`src/rtl/matmul_tile_sequencer_if.sv`:
```
// Handshake and BRAM/core control bundle for matmul_tile_sequencer.
// master: the sequencer itself; slave: the environment (core, BRAMs, host).
interface matmul_tile_sequencer_if #(
  parameter int ADDR_WIDTH = 12
);
  // host handshake
  logic                  start;
  logic                  abort;
  logic                  ready;
  logic                  busy;
  logic                  done;
  // BRAM port-B read side
  logic                  in_enb;
  logic [ADDR_WIDTH-1:0] in_addrb;
  logic                  wb_enb;
  logic [ADDR_WIDTH-1:0] wb_addrb;
  // systolic core control/status
  logic                  core_en;
  logic                  core_rst_acc;
  logic                  systolic_finish;
  logic                  accumulator_done;
  // tile progress
  logic                  tile_valid;
  logic [15:0]           tile_row;
  logic [15:0]           tile_col;
  // performance counters (zero unless MATMUL_SEQ_PERF_EN)
  logic [31:0]           perf_cycles;
  logic [31:0]           perf_stall;

  modport master (
    input  start, abort, systolic_finish, accumulator_done,
    output ready, busy, done,
    output in_enb, in_addrb, wb_enb, wb_addrb,
    output core_en, core_rst_acc,
    output tile_valid, tile_row, tile_col,
    output perf_cycles, perf_stall
  );

  modport slave (
    output start, abort, systolic_finish, accumulator_done,
    input  ready, busy, done,
    input  in_enb, in_addrb, wb_enb, wb_addrb,
    input  core_en, core_rst_acc,
    input  tile_valid, tile_row, tile_col,
    input  perf_cycles, perf_stall
  );
endinterface

```
`src/rtl/matmul_tile_sequencer.sv`:
```
// Sequences one C = I x W^T multiply on the systolic core: output tiles are
// walked row-major, and for each tile the inner-dimension steps are fetched
// from the input/weight BRAMs (port B) and fed to the core.
// Optional busy/stall performance counters: define MATMUL_SEQ_PERF_EN.
module matmul_tile_sequencer #(
  parameter int BLOCK_SIZE        = 2,
  parameter int INNER_DIMENSION   = 4,
  parameter int I_OUTER_DIMENSION = 6,
  parameter int W_OUTER_DIMENSION = 6,
  parameter int ADDR_WIDTH        = 12
) (
  input  logic                          clk,
  input  logic                          rst_n,
  matmul_tile_sequencer_if.master       bus
);

  localparam int K_STEPS   = INNER_DIMENSION / BLOCK_SIZE;
  localparam int ROW_TILES = I_OUTER_DIMENSION / BLOCK_SIZE;
  localparam int COL_TILES = W_OUTER_DIMENSION / BLOCK_SIZE;

  localparam logic [15:0] K_LAST   = 16'(K_STEPS - 1);
  localparam logic [15:0] ROW_LAST = 16'(ROW_TILES - 1);
  localparam logic [15:0] COL_LAST = 16'(COL_TILES - 1);

  typedef enum logic [2:0] {
    S_IDLE,
    S_CLR,
    S_FETCH,
    S_COMPUTE,
    S_WAIT_ACC,
    S_NEXT_TILE,
    S_DONE
  } state_t;

  state_t                state_q, state_d;
  logic [15:0]           k_q, k_d;
  logic [15:0]           row_q, row_d;
  logic [15:0]           col_q, col_d;
  logic                  acc_seen_q, acc_seen_d;
  logic [ADDR_WIDTH-1:0] in_addr_q, in_addr_d;
  logic [ADDR_WIDTH-1:0] wb_addr_q, wb_addr_d;
  logic                  busy_w;

  // State and counter registers
  always_ff @(posedge clk or negedge rst_n) begin
    if (!rst_n) begin
      state_q    <= S_IDLE;
      k_q        <= '0;
      row_q      <= '0;
      col_q      <= '0;
      acc_seen_q <= 1'b0;
      in_addr_q  <= '0;
      wb_addr_q  <= '0;
    end else begin
      state_q    <= state_d;
      k_q        <= k_d;
      row_q      <= row_d;
      col_q      <= col_d;
      acc_seen_q <= acc_seen_d;
      in_addr_q  <= in_addr_d;
      wb_addr_q  <= wb_addr_d;
    end
  end

  // Next-state, tile/step counters and registered BRAM addresses
  always_comb begin
    state_d    = state_q;
    k_d        = k_q;
    row_d      = row_q;
    col_d      = col_q;
    acc_seen_d = acc_seen_q;
    in_addr_d  = in_addr_q;
    wb_addr_d  = wb_addr_q;

    if (bus.abort) begin
      state_d    = S_IDLE;
      k_d        = '0;
      row_d      = '0;
      col_d      = '0;
      acc_seen_d = 1'b0;
      in_addr_d  = '0;
      wb_addr_d  = '0;
    end else begin
      unique case (state_q)
        S_IDLE: begin
          if (bus.start) begin
            state_d    = S_CLR;
            k_d        = '0;
            row_d      = '0;
            col_d      = '0;
            acc_seen_d = 1'b0;
          end
        end
        S_CLR: begin
          state_d    = S_FETCH;
          acc_seen_d = 1'b0;
        end
        S_FETCH: begin
          state_d = S_COMPUTE;
        end
        S_COMPUTE: begin
          // an early accumulator_done is remembered so WAIT_ACC can exit at once
          if (bus.accumulator_done) begin
            acc_seen_d = 1'b1;
          end
          if (bus.systolic_finish) begin
            if (k_q < K_LAST) begin
              k_d     = k_q + 16'd1;
              state_d = S_FETCH;
            end else begin
              k_d     = '0;
              state_d = S_WAIT_ACC;
            end
          end
        end
        S_WAIT_ACC: begin
          if (bus.accumulator_done || acc_seen_q) begin
            state_d    = S_NEXT_TILE;
            acc_seen_d = 1'b0;
          end
        end
        S_NEXT_TILE: begin
          if (col_q < COL_LAST) begin
            col_d   = col_q + 16'd1;
            state_d = S_CLR;
          end else if (row_q < ROW_LAST) begin
            col_d   = '0;
            row_d   = row_q + 16'd1;
            state_d = S_CLR;
          end else begin
            state_d = S_DONE;
          end
        end
        S_DONE: begin
          state_d = S_IDLE;
        end
        default: begin
          state_d = S_IDLE;
        end
      endcase
    end

    // Addresses are loaded on entry to FETCH from the next-cycle counters, so
    // they are registered during FETCH and held stable through COMPUTE.
    if (state_d == S_FETCH && state_q != S_FETCH) begin
      in_addr_d = ADDR_WIDTH'(32'(k_d) + 32'(K_STEPS) * 32'(row_d));
      wb_addr_d = ADDR_WIDTH'(32'(k_d) + 32'(K_STEPS) * 32'(col_d));
    end
  end

  assign busy_w = (state_q != S_IDLE) && (state_q != S_DONE);

  // Moore outputs decoded from the state register
  assign bus.ready        = (state_q == S_IDLE);
  assign bus.busy         = busy_w;
  assign bus.done         = (state_q == S_DONE);
  assign bus.in_enb       = (state_q == S_FETCH);
  assign bus.wb_enb       = (state_q == S_FETCH);
  assign bus.in_addrb     = in_addr_q;
  assign bus.wb_addrb     = wb_addr_q;
  assign bus.core_en      = (state_q == S_COMPUTE);
  assign bus.core_rst_acc = (state_q == S_CLR);
  assign bus.tile_valid   = (state_q == S_NEXT_TILE);
  assign bus.tile_row     = row_q;
  assign bus.tile_col     = col_q;

`ifdef MATMUL_SEQ_PERF_EN
  logic [31:0] perf_cycles_q, perf_cycles_d;
  logic [31:0] perf_stall_q,  perf_stall_d;

  // Performance counter registers
  always_ff @(posedge clk or negedge rst_n) begin
    if (!rst_n) begin
      perf_cycles_q <= '0;
      perf_stall_q  <= '0;
    end else begin
      perf_cycles_q <= perf_cycles_d;
      perf_stall_q  <= perf_stall_d;
    end
  end

  // Saturating busy/stall counts, cleared when a new multiply is accepted
  always_comb begin
    perf_cycles_d = perf_cycles_q;
    perf_stall_d  = perf_stall_q;
    if (state_q == S_IDLE && bus.start && !bus.abort) begin
      perf_cycles_d = '0;
      perf_stall_d  = '0;
    end else begin
      if (busy_w && perf_cycles_q != '1) begin
        perf_cycles_d = perf_cycles_q + 32'd1;
      end
      if (state_q == S_WAIT_ACC && perf_stall_q != '1) begin
        perf_stall_d = perf_stall_q + 32'd1;
      end
    end
  end

  assign bus.perf_cycles = perf_cycles_q;
  assign bus.perf_stall  = perf_stall_q;
`else
  assign bus.perf_cycles = '0;
  assign bus.perf_stall  = '0;
`endif

  // Protocol properties of the sequencer
  a_abort_idle : assert property (@(posedge clk) disable iff (!rst_n)
    bus.abort |=> (state_q == S_IDLE));
  a_start_clr : assert property (@(posedge clk) disable iff (!rst_n)
    (state_q == S_IDLE && bus.start && !bus.abort) |=> (state_q == S_CLR));
  a_tile_pulse : assert property (@(posedge clk) disable iff (!rst_n)
    bus.tile_valid |=> !bus.tile_valid);
  a_done_pulse : assert property (@(posedge clk) disable iff (!rst_n)
    bus.done |=> !bus.done);

endmodule

```
`src/flat_wrapper.sv`:
```
// flat-port wrapper written by rule: the top's interface ports become plain ports
module matmul_tile_sequencer_flat 
#(
  parameter int BLOCK_SIZE        = 2,
  parameter int INNER_DIMENSION   = 4,
  parameter int I_OUTER_DIMENSION = 6,
  parameter int W_OUTER_DIMENSION = 6,
  parameter int ADDR_WIDTH        = 12
)
  (clk, rst_n, bus_start, bus_abort, bus_systolic_finish, bus_accumulator_done, bus_ready, bus_busy, bus_done, bus_in_enb, bus_in_addrb, bus_wb_enb, bus_wb_addrb, bus_core_en, bus_core_rst_acc, bus_tile_valid, bus_tile_row, bus_tile_col, bus_perf_cycles, bus_perf_stall);
  matmul_tile_sequencer_if #(.ADDR_WIDTH(ADDR_WIDTH)) bus_i ();
  input  logic clk;
  input  logic rst_n;
  input wire logic [$bits(bus_i.start)-1:0] bus_start;
  input wire logic [$bits(bus_i.abort)-1:0] bus_abort;
  input wire logic [$bits(bus_i.systolic_finish)-1:0] bus_systolic_finish;
  input wire logic [$bits(bus_i.accumulator_done)-1:0] bus_accumulator_done;
  output wire logic [$bits(bus_i.ready)-1:0] bus_ready;
  output wire logic [$bits(bus_i.busy)-1:0] bus_busy;
  output wire logic [$bits(bus_i.done)-1:0] bus_done;
  output wire logic [$bits(bus_i.in_enb)-1:0] bus_in_enb;
  output wire logic [$bits(bus_i.in_addrb)-1:0] bus_in_addrb;
  output wire logic [$bits(bus_i.wb_enb)-1:0] bus_wb_enb;
  output wire logic [$bits(bus_i.wb_addrb)-1:0] bus_wb_addrb;
  output wire logic [$bits(bus_i.core_en)-1:0] bus_core_en;
  output wire logic [$bits(bus_i.core_rst_acc)-1:0] bus_core_rst_acc;
  output wire logic [$bits(bus_i.tile_valid)-1:0] bus_tile_valid;
  output wire logic [$bits(bus_i.tile_row)-1:0] bus_tile_row;
  output wire logic [$bits(bus_i.tile_col)-1:0] bus_tile_col;
  output wire logic [$bits(bus_i.perf_cycles)-1:0] bus_perf_cycles;
  output wire logic [$bits(bus_i.perf_stall)-1:0] bus_perf_stall;
  assign bus_i.start = bus_start;
  assign bus_i.abort = bus_abort;
  assign bus_i.systolic_finish = bus_systolic_finish;
  assign bus_i.accumulator_done = bus_accumulator_done;
  assign bus_ready = bus_i.ready;
  assign bus_busy = bus_i.busy;
  assign bus_done = bus_i.done;
  assign bus_in_enb = bus_i.in_enb;
  assign bus_in_addrb = bus_i.in_addrb;
  assign bus_wb_enb = bus_i.wb_enb;
  assign bus_wb_addrb = bus_i.wb_addrb;
  assign bus_core_en = bus_i.core_en;
  assign bus_core_rst_acc = bus_i.core_rst_acc;
  assign bus_tile_valid = bus_i.tile_valid;
  assign bus_tile_row = bus_i.tile_row;
  assign bus_tile_col = bus_i.tile_col;
  assign bus_perf_cycles = bus_i.perf_cycles;
  assign bus_perf_stall = bus_i.perf_stall;
  matmul_tile_sequencer #(.BLOCK_SIZE(BLOCK_SIZE), .INNER_DIMENSION(INNER_DIMENSION), .I_OUTER_DIMENSION(I_OUTER_DIMENSION), .W_OUTER_DIMENSION(W_OUTER_DIMENSION), .ADDR_WIDTH(ADDR_WIDTH)) u_core (.clk(clk), .rst_n(rst_n), .bus(bus_i));
endmodule
```
`config.mk`:
```
export PLATFORM = asap7
export DESIGN_NAME = matmul_tile_sequencer_flat
export DESIGN_NICKNAME = d
export VERILOG_FILES = /design/src/rtl/matmul_tile_sequencer_if.sv /design/src/rtl/matmul_tile_sequencer.sv /design/src/flat_wrapper.sv
export SDC_FILE = /design/constraint.sdc
export NUM_CORES = 1
export LEC_CHECK = 0
export ABC_AREA = 1
export BUFFER_PORTS_ARGS = -buffer_cell BUFx2_ASAP7_75t_R
export CAP_MARGIN = 30
export CORE_MARGIN = 1
export CORE_UTILIZATION = 59
export CORNER = TC
export DETAILED_ROUTE_END_ITERATION = 6
export GPL_TIMING_DRIVEN = 1
export PLACE_DENSITY = 0.88
export SLEW_MARGIN = 20
export SYNTH_ARGS = -nofsm -noshare
export SYNTH_HDL_FRONTEND = slang
export SYNTH_SLANG_ARGS = --single-unit
```
`constraint.sdc`:
```
# times in ps, capacitances in fF
create_clock -name clk -period 1400 [get_ports clk]
set_clock_uncertainty 5 [all_clocks]
set_input_delay 210 -clock clk [delete_from_list [all_inputs] [get_ports clk]]
set_output_delay 210 -clock clk [all_outputs]
set_load 2 [all_outputs]
```
==> summary.txt, run 1 <==
Detailed routing
  • 1st-pass router iterations: 3
  • Drt initial violations: 62
  • Drt wl/cell: 1.76 um
  • Final wirelength: between 1000 and 1500 um
  • # DRC: 0
  • Final ANT Viol Nets: 0
  • Total number of vias: between 4000 and 5000
  • Vias per Instance: between 6 and 7

Pwr
  • PwrDens: approximately 1200 mW/mm^2
  • Static Leak: between 50 and 60 nW
  • Peak supply drop: roughly 590 uV
  • Power, Total: around 0.088 mW

Die
  • Core area: 112 sq um
  • Chip width: between 10 and 15 um
  • Starting Density: 0.600
  • Cell row count: 39
  • Die Height: 12.7 um
  • Die area: 161 sq um
  • Ports: 134

Placement
  • Post-DP HPWL: roughly 1100 um
  • Dpl cells: around 740
  • RePlAce Congestion: about 0.59
  • Post-place setup slack: a little over 700 ps
  • Placement Cell Area: between 70 and 80 sq um
  • # port buffers: between 50 and 60

Setup path
  • Cell mode on critical path: INVx1
  • Largest delay share family, worst path: simple AND/OR/NAND/NOR gates
  • Crit. Startpoint: bus_start
  • CP Class: primary input to flop
  • R2r endpoint: u_core.bus.in_addrb[2]$_DFFE_PN0P_
  • Worst r2r path cells: 8
  • Launching element type of the critical path: primary input
  • R2r startpoint: u_core.state_q[2]$_DFF_PN0_
  • Crit path DAT: approximately 670 ps
  • Worst-path cell chain: BUFx2, INVx1, NOR2x1, INVx1, AND5x1, AND3x1, NOR2x1, INVx1, OAI22x1
  • R2R Setup Slk: about 820 ps
  • CP max-delay cell: NOR2x1
  • Worst-path maximum fanout: 21
  • Worst Path Buf+Inv: 4
  • Worst stage delay on the critical path: between 100 and 150 ps
  • CP required: 1448 ps
  • CP Capture Type: flop
  • CP Depth: 9
  • CP endpoint: u_core.bus.in_addrb[2]$_DFFE_PN0P_

Yosys
  • Post-synth top flop: DFFASRHQNx1
  • Synthesis-stage register bit count: between 60 and 70
  • Top post-synthesis cells by area: DFFASRHQNx1 34%, BUFx2 9.3%, NAND2x1 6.9%, INVx1 6.6%, OAI21x1 5.9%
  • Register area share after synthesis: 0.344
  • Syn. warnings: 1
  • Synth top cells by count: 101 x INVx1, 86 x BUFx2, 61 x DFFASRHQNx1
  • Synthesized area: 67.2 sq um
  • Mean Syn Cell Area: 0.121 sq um
  • Synth async-reset ratio: 1.00
  • Top-count cell post-synth: INVx1
  • Post-synth top area cell: DFFASRHQNx1
  • Yosys cell types: 36
  • Cells after Synth: around 560
  • Post-synth top area share: 0.344

Outcome
  • Outcome: complete, no violations

Clock tree
  • Clk sinks: 61
  • Clock tree buffer depth: 2
  • Root Buffer: BUFx4
  • Clock Latency Late Sink: 62 ps
  • Htree depth: 3
  • Hold Buf Count CTS: 0
  • CTS tree: built
  • Reg clk slew, reported paths: between 20 and 25 ps
  • CTS Buf Count: 9
  • Setup bufs post-CTS: 0
  • Post_cts resized: 0

Hold path
  • Hold Path Depth: 1
  • Worst Hold Class: flop to flop

Timing
  • Slew Viols, Final: 0
  • Fmax: around 1600 MHz
  • Final Hold Vio Count: 0
  • Relative slew slack: 0.350
  • Setup violators final: 0
  • Tcrit/Tclk final: 0.445
  • Pin slew with the least headroom to its limit: 208 ps
  • Setup TNS: 0 ps
  • WHS: ~52 ps
  • Setup WS post-layout: 777 ps
  • Unrepaired setup endpoints after global routing: false
  • Min Tclk post-route: 623 ps

Global route
  • Largest net degree at the start of global routing: 62
  • Vias in the first global route: 4468
  • Global-route wire length before repair: about 2100 um
  • Gr ovfl total: 0
  • All-Layer GR Usage: 0.102

Final layout
  • Final core occ: 0.668
  • Final #Nets: 679
  • Final non-filler cell total: between 700 and 800
  • Number of diodes: 0
  • Fin area: 74.8 sq um
  • Area grow syn2layout: 11.3%
  • Share of layout cells above drive strength 1: 0.236
  • Fillcell total: a little over 600

Job
  • Total of max-cap violations: 0
## cell families (layout without fill, tap and decap cells)
family,after synthesis,in the layout,synth area share
simple gates,174,174,0.251
fa+ha+maj,3,3,0.00802
buf+inv,194,179,0.169
compound gates,101,101,0.177
flops,61,61,0.344
xor+xnor,21,21,0.0503
other cells,2,135,0.00130
## flip-flops by register name (all words and copies together), names as in the netlist
signal	flops
u_core.bus.in_addrb	11
u_core.state_q	3
u_core.k_q	12
u_core.bus.wb_addrb	12
u_core.bus.tile_row	11
u_core.bus.tile_col	11
u_core.acc_seen_q	1
## power breakdown
group          switching (mW)  total [mW]  internal [mW]  leakage, nW
combinational          0.0135      0.0171        0.00356         49.0
clock                  0.0177      0.0417         0.0240         2.34
sequential           0.000662      0.0292         0.0286         8.57
## per-layer routing
layer / vias up / wire (um) / part of all wire / track usage
M3: 341 / 668 / 0.51 / 0.217
M5: 0 / 65 / 0.049 / 0.0418
M7: - / 0 / 0 / 0
M6: 0 / 0 / 0 / 0
M1: 1726 / - / - / -
M4: 98 / 153 / 0.12 / 0.0297
M2: 2500 / 434 / 0.33 / 0.213
## final cells by class
class	instances	area [sq um]	area share
clock buffers	14	1.82	0.0244
repair buffers	60	4.39	0.0587
multi-input cells	299	32.6	0.436
inverters	105	4.67	0.0624
tie cells	135	5.90	0.0789
well taps	78	2.27	0.0304
flip-flops and latches	61	23.1	0.309
## layout by cell type, fill, tap and decap left out, types with 3 or more instances in the layout
master       synthesis  final
AOI21x1             28     28
NOR2x1              35     35
AND3x1              16     16
XOR2x2              10     10
OAI21x1             34     34
DFFASRHQNx1         61     61
NOR3x1               3      3
BUFx4                0      9
AND2x4               8      8
AO21x1              13     13
TIEHIx1              1     61
OAI22x1              4      4
AND2x2              37     37
TIELOx1              1     74
INVx2                3      3
NAND2x2              3      3
OA21x2               4      4
NAND3x1              9      9
OR3x1                5      5
BUFx2               86     59
OA211x2              3      3
NAND2x1             53     53
XNOR2x2             10     10
INVx1              101    101
AO22x1              10     10
BUFx8                0      4
## worst min path at each step
stage	to	slack, ps	from
final	u_core.bus.in_addrb[2]$_DFFE_PN0P_	52	u_core.bus.in_addrb[2]$_DFFE_PN0P_
after global routing	u_core.bus.in_addrb[2]$_DFFE_PN0P_	54	u_core.bus.in_addrb[2]$_DFFE_PN0P_
after CTS	u_core.bus.in_addrb[2]$_DFFE_PN0P_	52	u_core.bus.in_addrb[2]$_DFFE_PN0P_
after detailed placement	u_core.bus.in_addrb[2]$_DFFE_PN0P_	53	u_core.bus.in_addrb[2]$_DFFE_PN0P_
after global placement	u_core.bus.in_addrb[2]$_DFFE_PN0P_	52	u_core.bus.in_addrb[2]$_DFFE_PN0P_
after floorplan	u_core.bus.in_addrb[2]$_DFFE_PN0P_	49	u_core.bus.in_addrb[2]$_DFFE_PN0P_
Note: power is estimated with default switching activity, not from simulation.
==> run 2, diff against run 1 <==
--- a/config.mk
+++ b/config.mk
@@ -5,15 +5,15 @@
 export SDC_FILE = /design/constraint.sdc
 export NUM_CORES = 1
 export LEC_CHECK = 0
-export ABC_AREA = 1
+export ABC_AREA = 0
 export BUFFER_PORTS_ARGS = -buffer_cell BUFx2_ASAP7_75t_R
 export CAP_MARGIN = 30
 export CORE_MARGIN = 1
-export CORE_UTILIZATION = 59
+export CORE_UTILIZATION = 55
 export CORNER = TC
 export DETAILED_ROUTE_END_ITERATION = 6
 export GPL_TIMING_DRIVEN = 1
-export PLACE_DENSITY = 0.88
+export PLACE_DENSITY = 0.83
 export SLEW_MARGIN = 20
 export SYNTH_ARGS = -nofsm -noshare
 export SYNTH_HDL_FRONTEND = slang
==> constraint.sdc (replaced) <==
# times in ps, capacitances in fF
create_clock -name clk -period 610 [get_ports clk]
set_clock_uncertainty 5 [all_clocks]
set_input_delay 91.5 -clock clk [delete_from_list [all_inputs] [get_ports clk]]
set_output_delay 91.5 -clock clk [all_outputs]
set_load 2 [all_outputs]
==> run 2 against run 1 <==
  * Critical path depth up 4
  * Synthesized cell count decreased by 1.6%
  * Synthesized area grew 1.6%
  * Routed wire length grew 14%
  * Clock power is 110% higher
  * Sequential power is 130% higher
  * Largest cell class unchanged
==> summary.txt, run 2 <==
Outcome
  • Outcome: complete, no violations

Global route
  • Global-route wire length before repair: 2370 um
  • Vias in the first global route: 4810
  • All-Layer GR Usage: 0.104
  • Largest net degree at the start of global routing: 62
  • Gr ovfl total: 0

Yosys
  • Synth top cells by count: 98 x BUFx2, 85 x INVx1, 61 x DFFASRHQNx1
  • Post-synth top area cell: DFFASRHQNx1
  • Mean Syn Cell Area: 0.125 sq um
  • Cells after Synth: approximately 550
  • Top post-synthesis cells by area: DFFASRHQNx1 34%, BUFx2 10%, OR3x1 5.9%, INVx1 5.4%, XNOR2x2 4.2%
  • Synthesized area: 68.3 sq um
  • Post-synth top flop: DFFASRHQNx1
  • Syn. warnings: 1
  • Top-count cell post-synth: BUFx2
  • Post-synth top area share: 0.338
  • Synth async-reset ratio: 1.00
  • Synthesis-stage register bit count: 61
  • Register area share after synthesis: 0.338
  • Yosys cell types: 45

Setup path
  • Worst r2r path cells: 13
  • CP Capture Type: flop
  • Launching element type of the critical path: flop
  • CP Class: flop to flop
  • R2r startpoint: u_core.state_q[2]$_DFF_PN0_
  • Crit. Startpoint: u_core.state_q[2]$_DFF_PN0_
  • R2r endpoint: u_core.bus.in_addrb[11]$_DFFE_PN0P_
  • Worst-path maximum fanout: 15
  • R2R Setup Slk: 60 ps
  • CP required: between 600 and 700 ps
  • Crit path DAT: just under 600 ps

Timing
  • Pin slew with the least headroom to its limit: approximately 190 ps
  • Setup TNS: 0 ps
  • Relative slew slack: 0.401
  • Slew Viols, Final: 0
  • Fmax: 1820 MHz
  • Min Tclk post-route: between 500 and 600 ps
  • Final Hold Vio Count: 0
  • Setup violators final: 0
  • Unrepaired setup endpoints after global routing: false
  • Tcrit/Tclk final: 0.902

Detailed routing
  • Drt initial violations: between 100 and 150
  • 1st-pass router iterations: 4
  • Drt wl/cell: 2.03 um
  • Total number of vias: a little over 5000
  • Routed M3 length: ~750 um
  • Final wirelength: 1510 um
  • Final ANT Viol Nets: 0
  • Highest routing layer actually used: M6
  • Wl on M2: roughly 480 um
  • Vias per Instance: about 6.9
  • # DRC: 0
  • Routed M4 length: roughly 180 um

Clock tree
  • Root Buffer: BUFx4
  • Clk sinks: 61
  • CTS Buf Count: 9
  • Reg clk slew, reported paths: 24 ps
  • Clock tree buffer depth: 2
  • Setup bufs post-CTS: 0
  • Clock Latency Late Sink: between 60 and 70 ps
  • Post_cts resized: 0
  • Htree depth: 3
  • Hold Buf Count CTS: 0
  • CTS tree: built

Pwr
  • PwrDens: ~2600 mW/mm^2
  • Static Leak: just over 60 nW
  • Power, Total: 0.195 mW
  • Peak supply drop: between 1000 and 1500 uV

Die
  • Starting Density: 0.572
  • Ports: approximately 130
  • Cell row count: 40
  • Core area: roughly 120 sq um
  • Die Height: between 10 and 15 um
  • Die area: around 170 sq um
  • Chip width: between 10 and 15 um

Placement
  • RePlAce Congestion: between 0.6 and 0.7
  • Post-DP HPWL: approximately 1200 um
  • # port buffers: a little under 60

Final layout
  • Most frequent cells in the layout: 85 x INVx1, 74 x TIELOx1, 61 x DFFASRHQNx1, 61 x TIEHIx1, 59 x BUFx2
  • Number of diodes: 0
  • Final #Nets: roughly 660
  • Area grow syn2layout: 10.1%
  • Fillcell total: just under 700
  • Share of layout cells above drive strength 1: 0.291
  • Leading cell type in the layout, fill and taps excluded: INVx1

Hold path
  • Worst Hold Class: flop to flop
  • Hold Path Depth: 2
  • Worst Hold Launch: u_core.bus.in_addrb[4]$_DFFE_PN0P_
  • Hold endpoint: u_core.bus.in_addrb[4]$_DFFE_PN0P_

Job
  • Total of max-cap violations: 0
==> run 2: cell type report <==
type                    count  area, sq um  share of cell area
clock inverters             6        0.554             0.00736
tie cells                 135         5.90              0.0785
multi-input cells         291         33.2               0.441
well taps                  80         2.33              0.0310
clock buffers              10         1.12              0.0149
inverters                  91         4.07              0.0541
repair buffers             66         4.97              0.0661
flip-flops and latches     61         23.1               0.307
==> run 2: worst max-delay path by stage <==
| stage | slack, ps | end |
|---|---|---|
| 2_1_floorplan | 107 | u_core.bus.wb_addrb[11]$_DFFE_PN0P_ |
| 3_3_place_gp | 82 | u_core.bus.in_addrb[11]$_DFFE_PN0P_ |
| 3_5_place_dp | 70 | u_core.bus.in_addrb[11]$_DFFE_PN0P_ |
| 4_1_cts | 69 | u_core.bus.in_addrb[11]$_DFFE_PN0P_ |
| 5_1_grt | 47 | u_core.bus.in_addrb[11]$_DFFE_PN0P_ |
| 6_report | 60 | u_core.bus.in_addrb[11]$_DFFE_PN0P_ |
==> run 2: kinds of logic (layout without fill, tap and decap cells) <==
logic type                 count (synthesis)  count (layout)  synth area share
buffers and inverters                    193             173             0.175
and+or+nand+nor                          151             151             0.210
AOI/OAI and AO/OA                        110             110             0.205
DFF                                       61              61             0.338
xor gates and xnor gates                  24              24            0.0565
adders and majority gates                  6               6            0.0137
other                                      2             135           0.00128
==> run 2: metrics by stage <==
stage	hold WS (ps)	util	instance area [sq um]	std cells	worst slack, ps
final	62.0	0.629	75.2	740	60.0
after global routing	62.9	0.629	75.2	740	46.6
after CTS	62.0	0.629	75.2	740	68.7
after detailed placement	62.9	0.615	73.6	724	70.2
after global placement	62.8	0.615	73.6	724	82.0
after floorplan	60.9	-	74.2	680	107
==> run 2: critical path: stages (launching register included) <==
cell,delay (ps)
DFFASRHQNx1,97
AND4x2,79
NOR2x1,36
AND4x1,29
NAND2x1,24
OR2x2,28
INVx1,10
FAx1,30
MAJx2,34
AO221x1,37
AO22x1,34
OA211x2,36
AND4x1,32
OR4x1,17
==> run 2: routing by layer <==
| metal | GRT usage | vias to the layer above |
|---|---|---|
| M5 | 0.0417 | 2 |
| M3 | 0.214 | 515 |
| M7 | 0 | - |
| M6 | 0 | 0 |
| M4 | 0.0249 | 121 |
| M1 | - | 1827 |
| M2 | 0.227 | 2646 |
==> run 2: report_power, final <==
| part | total (mW) | switching, mW | internal (mW) | leakage (nW) |
|---|---|---|---|---|
| Clock | 0.0882 | 0.0498 | 0.0384 | 2.05 |
| Sequential | 0.0680 | 0.00134 | 0.0666 | 8.62 |
| Combinational | 0.0391 | 0.0292 | 0.00978 | 50.3 |
| Total | 0.195 | 0.0804 | 0.115 | 60.9 |
==> run 3, diff against run 2 <==
--- a/config.mk
+++ b/config.mk
@@ -14,6 +14,7 @@
 export DETAILED_ROUTE_END_ITERATION = 6
 export GPL_TIMING_DRIVEN = 1
 export PLACE_DENSITY = 0.83
+export RECOVER_POWER = 50
 export SLEW_MARGIN = 20
 export SYNTH_ARGS = -nofsm -noshare
 export SYNTH_HDL_FRONTEND = slang
==> run 3 against run 2 <==
  * Global-route usage did not move
  * Routed wire length rose by 0.66%
  * Core utilization about the same
  * Clock power is essentially flat
  * Sequential share of layout area about the same
  * Sequential power barely moved
  * Cell area hardly changed
  * Hold slack better by 0.075 ps
  * Count of clock-buffer cells in the layout unchanged
  * Die area unchanged
  * Via count increased by 0.88%
  * Critical endpoint unchanged
==> summary.txt, run 3 (synthesis results as in run 2) <==
Timing
  • Tcrit/Tclk final: 0.902
  • Fmax: between 1500 and 2000 MHz
  • Setup WS post-layout: around 60 ps
  • Final Hold Vio Count: 0
  • Setup violators final: 0
  • Slew Viols, Final: 0
  • Unrepaired setup endpoints after global routing: false
  • Min Tclk post-route: 550 ps
  • Pin slew with the least headroom to its limit: 274 ps
  • Setup TNS: 0 ps
  • Relative slew slack: 0.144

Pwr
  • Static Leak: about 60 nW
  • Sequential Power Share: 0.348
  • Peak supply drop: 1350 uV
  • Int Power: ~0.11 mW
  • Sw frac: 0.412
  • Power share of the clock group: 0.452
  • Power, Total: ~0.2 mW
  • Logic pwr share: 0.200
  • Net Switching: about 0.08 mW
  • PwrDens: 2590 mW/mm^2

Clock tree
  • Clock Latency Late Sink: 64 ps
  • Post_cts resized: 0
  • Hold Buf Count CTS: 0
  • CTS Buf Count: 9
  • Clk sinks: 61
  • Root Buffer: BUFx4
  • Htree depth: 3
  • Reg clk slew, reported paths: 25 ps
  • Clock tree buffer depth: 2
  • Setup bufs post-CTS: 0
  • CTS tree: built

Detailed routing
  • Routed M4 length: between 150 and 200 um
  • Drt initial violations: around 190
  • Routed M3 length: around 760 um
  • 1st-pass router iterations: 4
  • # DRC: 0
  • Wl on M2: around 500 um
  • Final wirelength: roughly 1500 um
  • Drt wl/cell: around 2 um
  • Total number of vias: 5156
  • Final ANT Viol Nets: 0
  • Vias per Instance: around 7.0

Final layout
  • Area grow syn2layout: 10.0%
  • Final non-filler cell total: 740
  • Share of layout cells above drive strength 1: 0.291
  • Number of diodes: 0
  • Leading cell type in the layout, fill and taps excluded: INVx1
  • Most frequent cells in the layout: 85 x INVx1, 74 x TIELOx1, 61 x BUFx2, 61 x DFFASRHQNx1, 61 x TIEHIx1
  • Final core occ: 0.629
  • Final #Nets: roughly 660

Setup path
  • Crit path DAT: 591 ps
  • Worst stage delay on the critical path: slightly below 100 ps
  • CP Capture Type: flop
  • Crit. Startpoint: u_core.state_q[2]$_DFF_PN0_
  • Worst-path maximum fanout: 15
  • CP required: around 650 ps
  • R2r startpoint: u_core.state_q[2]$_DFF_PN0_
  • Cell mode on critical path: AND4x1
  • CP max-delay cell: DFFASRHQNx1
  • Launching element type of the critical path: flop
  • Worst-path cell chain: AND4x2, NOR2x1, AND4x1, NAND2x1, OR2x2, INVx1, FAx1, MAJx2, AO221x1, AO22x1, OA211x2, AND4x1, OR4x1
  • CP Class: flop to flop

Placement
  • Dpl cells: 724
  • # port buffers: 59
  • Post-DP HPWL: ~1200 um
  • Post-place setup slack: 70.2 ps
  • RePlAce Congestion: ~0.6

Global route
  • Global-route wire length before repair: approximately 2400 um
  • Gr ovfl total: 0
  • All-Layer GR Usage: 0.104
  • M3 Resource Use GR: 0.214
  • Grt M4 use: 0.0249
  • Top Usage Layer GRT: M2
  • Largest net degree at the start of global routing: 62
  • Vias in the first global route: 4810
  • M2 GRT Util: 0.227

Hold path
  • Worst Hold Launch: u_core.bus.in_addrb[2]$_DFFE_PN0P_
  • Worst Hold Class: flop to flop

Die
  • Core area: ~120 sq um
  • Starting Density: 0.572
  • Die Height: 13.1 um
  • Ports: roughly 130
  • Die area: between 150 and 200 sq um
  • Chip width: 13.1 um
  • Cell row count: 40

Job
  • Total of max-cap violations: 0

Outcome
  • Outcome: complete, no violations
-- run 3: power by group through the flow --
| stage | registers (mW) | clock network (mW) | logic, mW |
|---|---|---|---|
| after floorplan | 0.0696 | 0 | 0.0396 |
| after global placement | 0.0700 | 0 | 0.0378 |
| after detailed placement | 0.0701 | 0 | 0.0382 |
| after CTS | 0.0679 | 0.0883 | 0.0383 |
| after global routing | 0.0680 | 0.0920 | 0.0411 |
| final | 0.0679 | 0.0881 | 0.0390 |
-- run 3: layout make-up --
type / count / area, sq um
tie cells: 135 / 5.90
clock buffers: 10 / 1.12
fillers: 683 / 44.4
clock inverters: 6 / 0.554
repair buffers: 66 / 4.94
flip-flops and latches: 61 / 23.1
well taps: 80 / 2.33
multi-input cells: 291 / 33.2
inverters: 91 / 4.07
-- run 3: final timing paths --
check                                                 endpoint  slack, ps  depth (start not counted)
max in group asynchronous     u_core.bus.tile_row[3]$_DFF_PN0_        454                          2
min                         u_core.bus.in_addrb[2]$_DFFE_PN0P_         62                          2
min reg2reg                 u_core.bus.in_addrb[2]$_DFFE_PN0P_         62                          2
min in group asynchronous  u_core.bus.wb_addrb[10]$_DFFE_PN0P_         95                          2
max                        u_core.bus.in_addrb[11]$_DFFE_PN0P_         60                         13
max reg2reg                u_core.bus.in_addrb[11]$_DFFE_PN0P_         60                         13
-- run 3: worst max-delay path, delay by kind of cell, from the launching register on --
kind,cells,cell delay (ps)
flip-flops,1,97
buffers and inverters,1,10
AND/OR/NAND/NOR,7,246
AO/OA/AOI/OAI,3,106
adder cells (fa/ha/maj),2,64
-- run 3: metal layers --
layer / up-vias / part of all wire
M7: - / 0
M6: 0 / 0
M5: 0 / 0.056
M4: 123 / 0.11
M3: 498 / 0.50
M2: 2709 / 0.33
M1: 1826 / -
-- run 3: metrics by stage --
stage               hold WS, ps  cell area, sq um
finish                     62.1              75.2
global route               62.9              75.2
CTS                        62.0              75.2
detailed placement         62.9              73.6
global placement           62.8              73.6
floorplan                  60.9              74.2
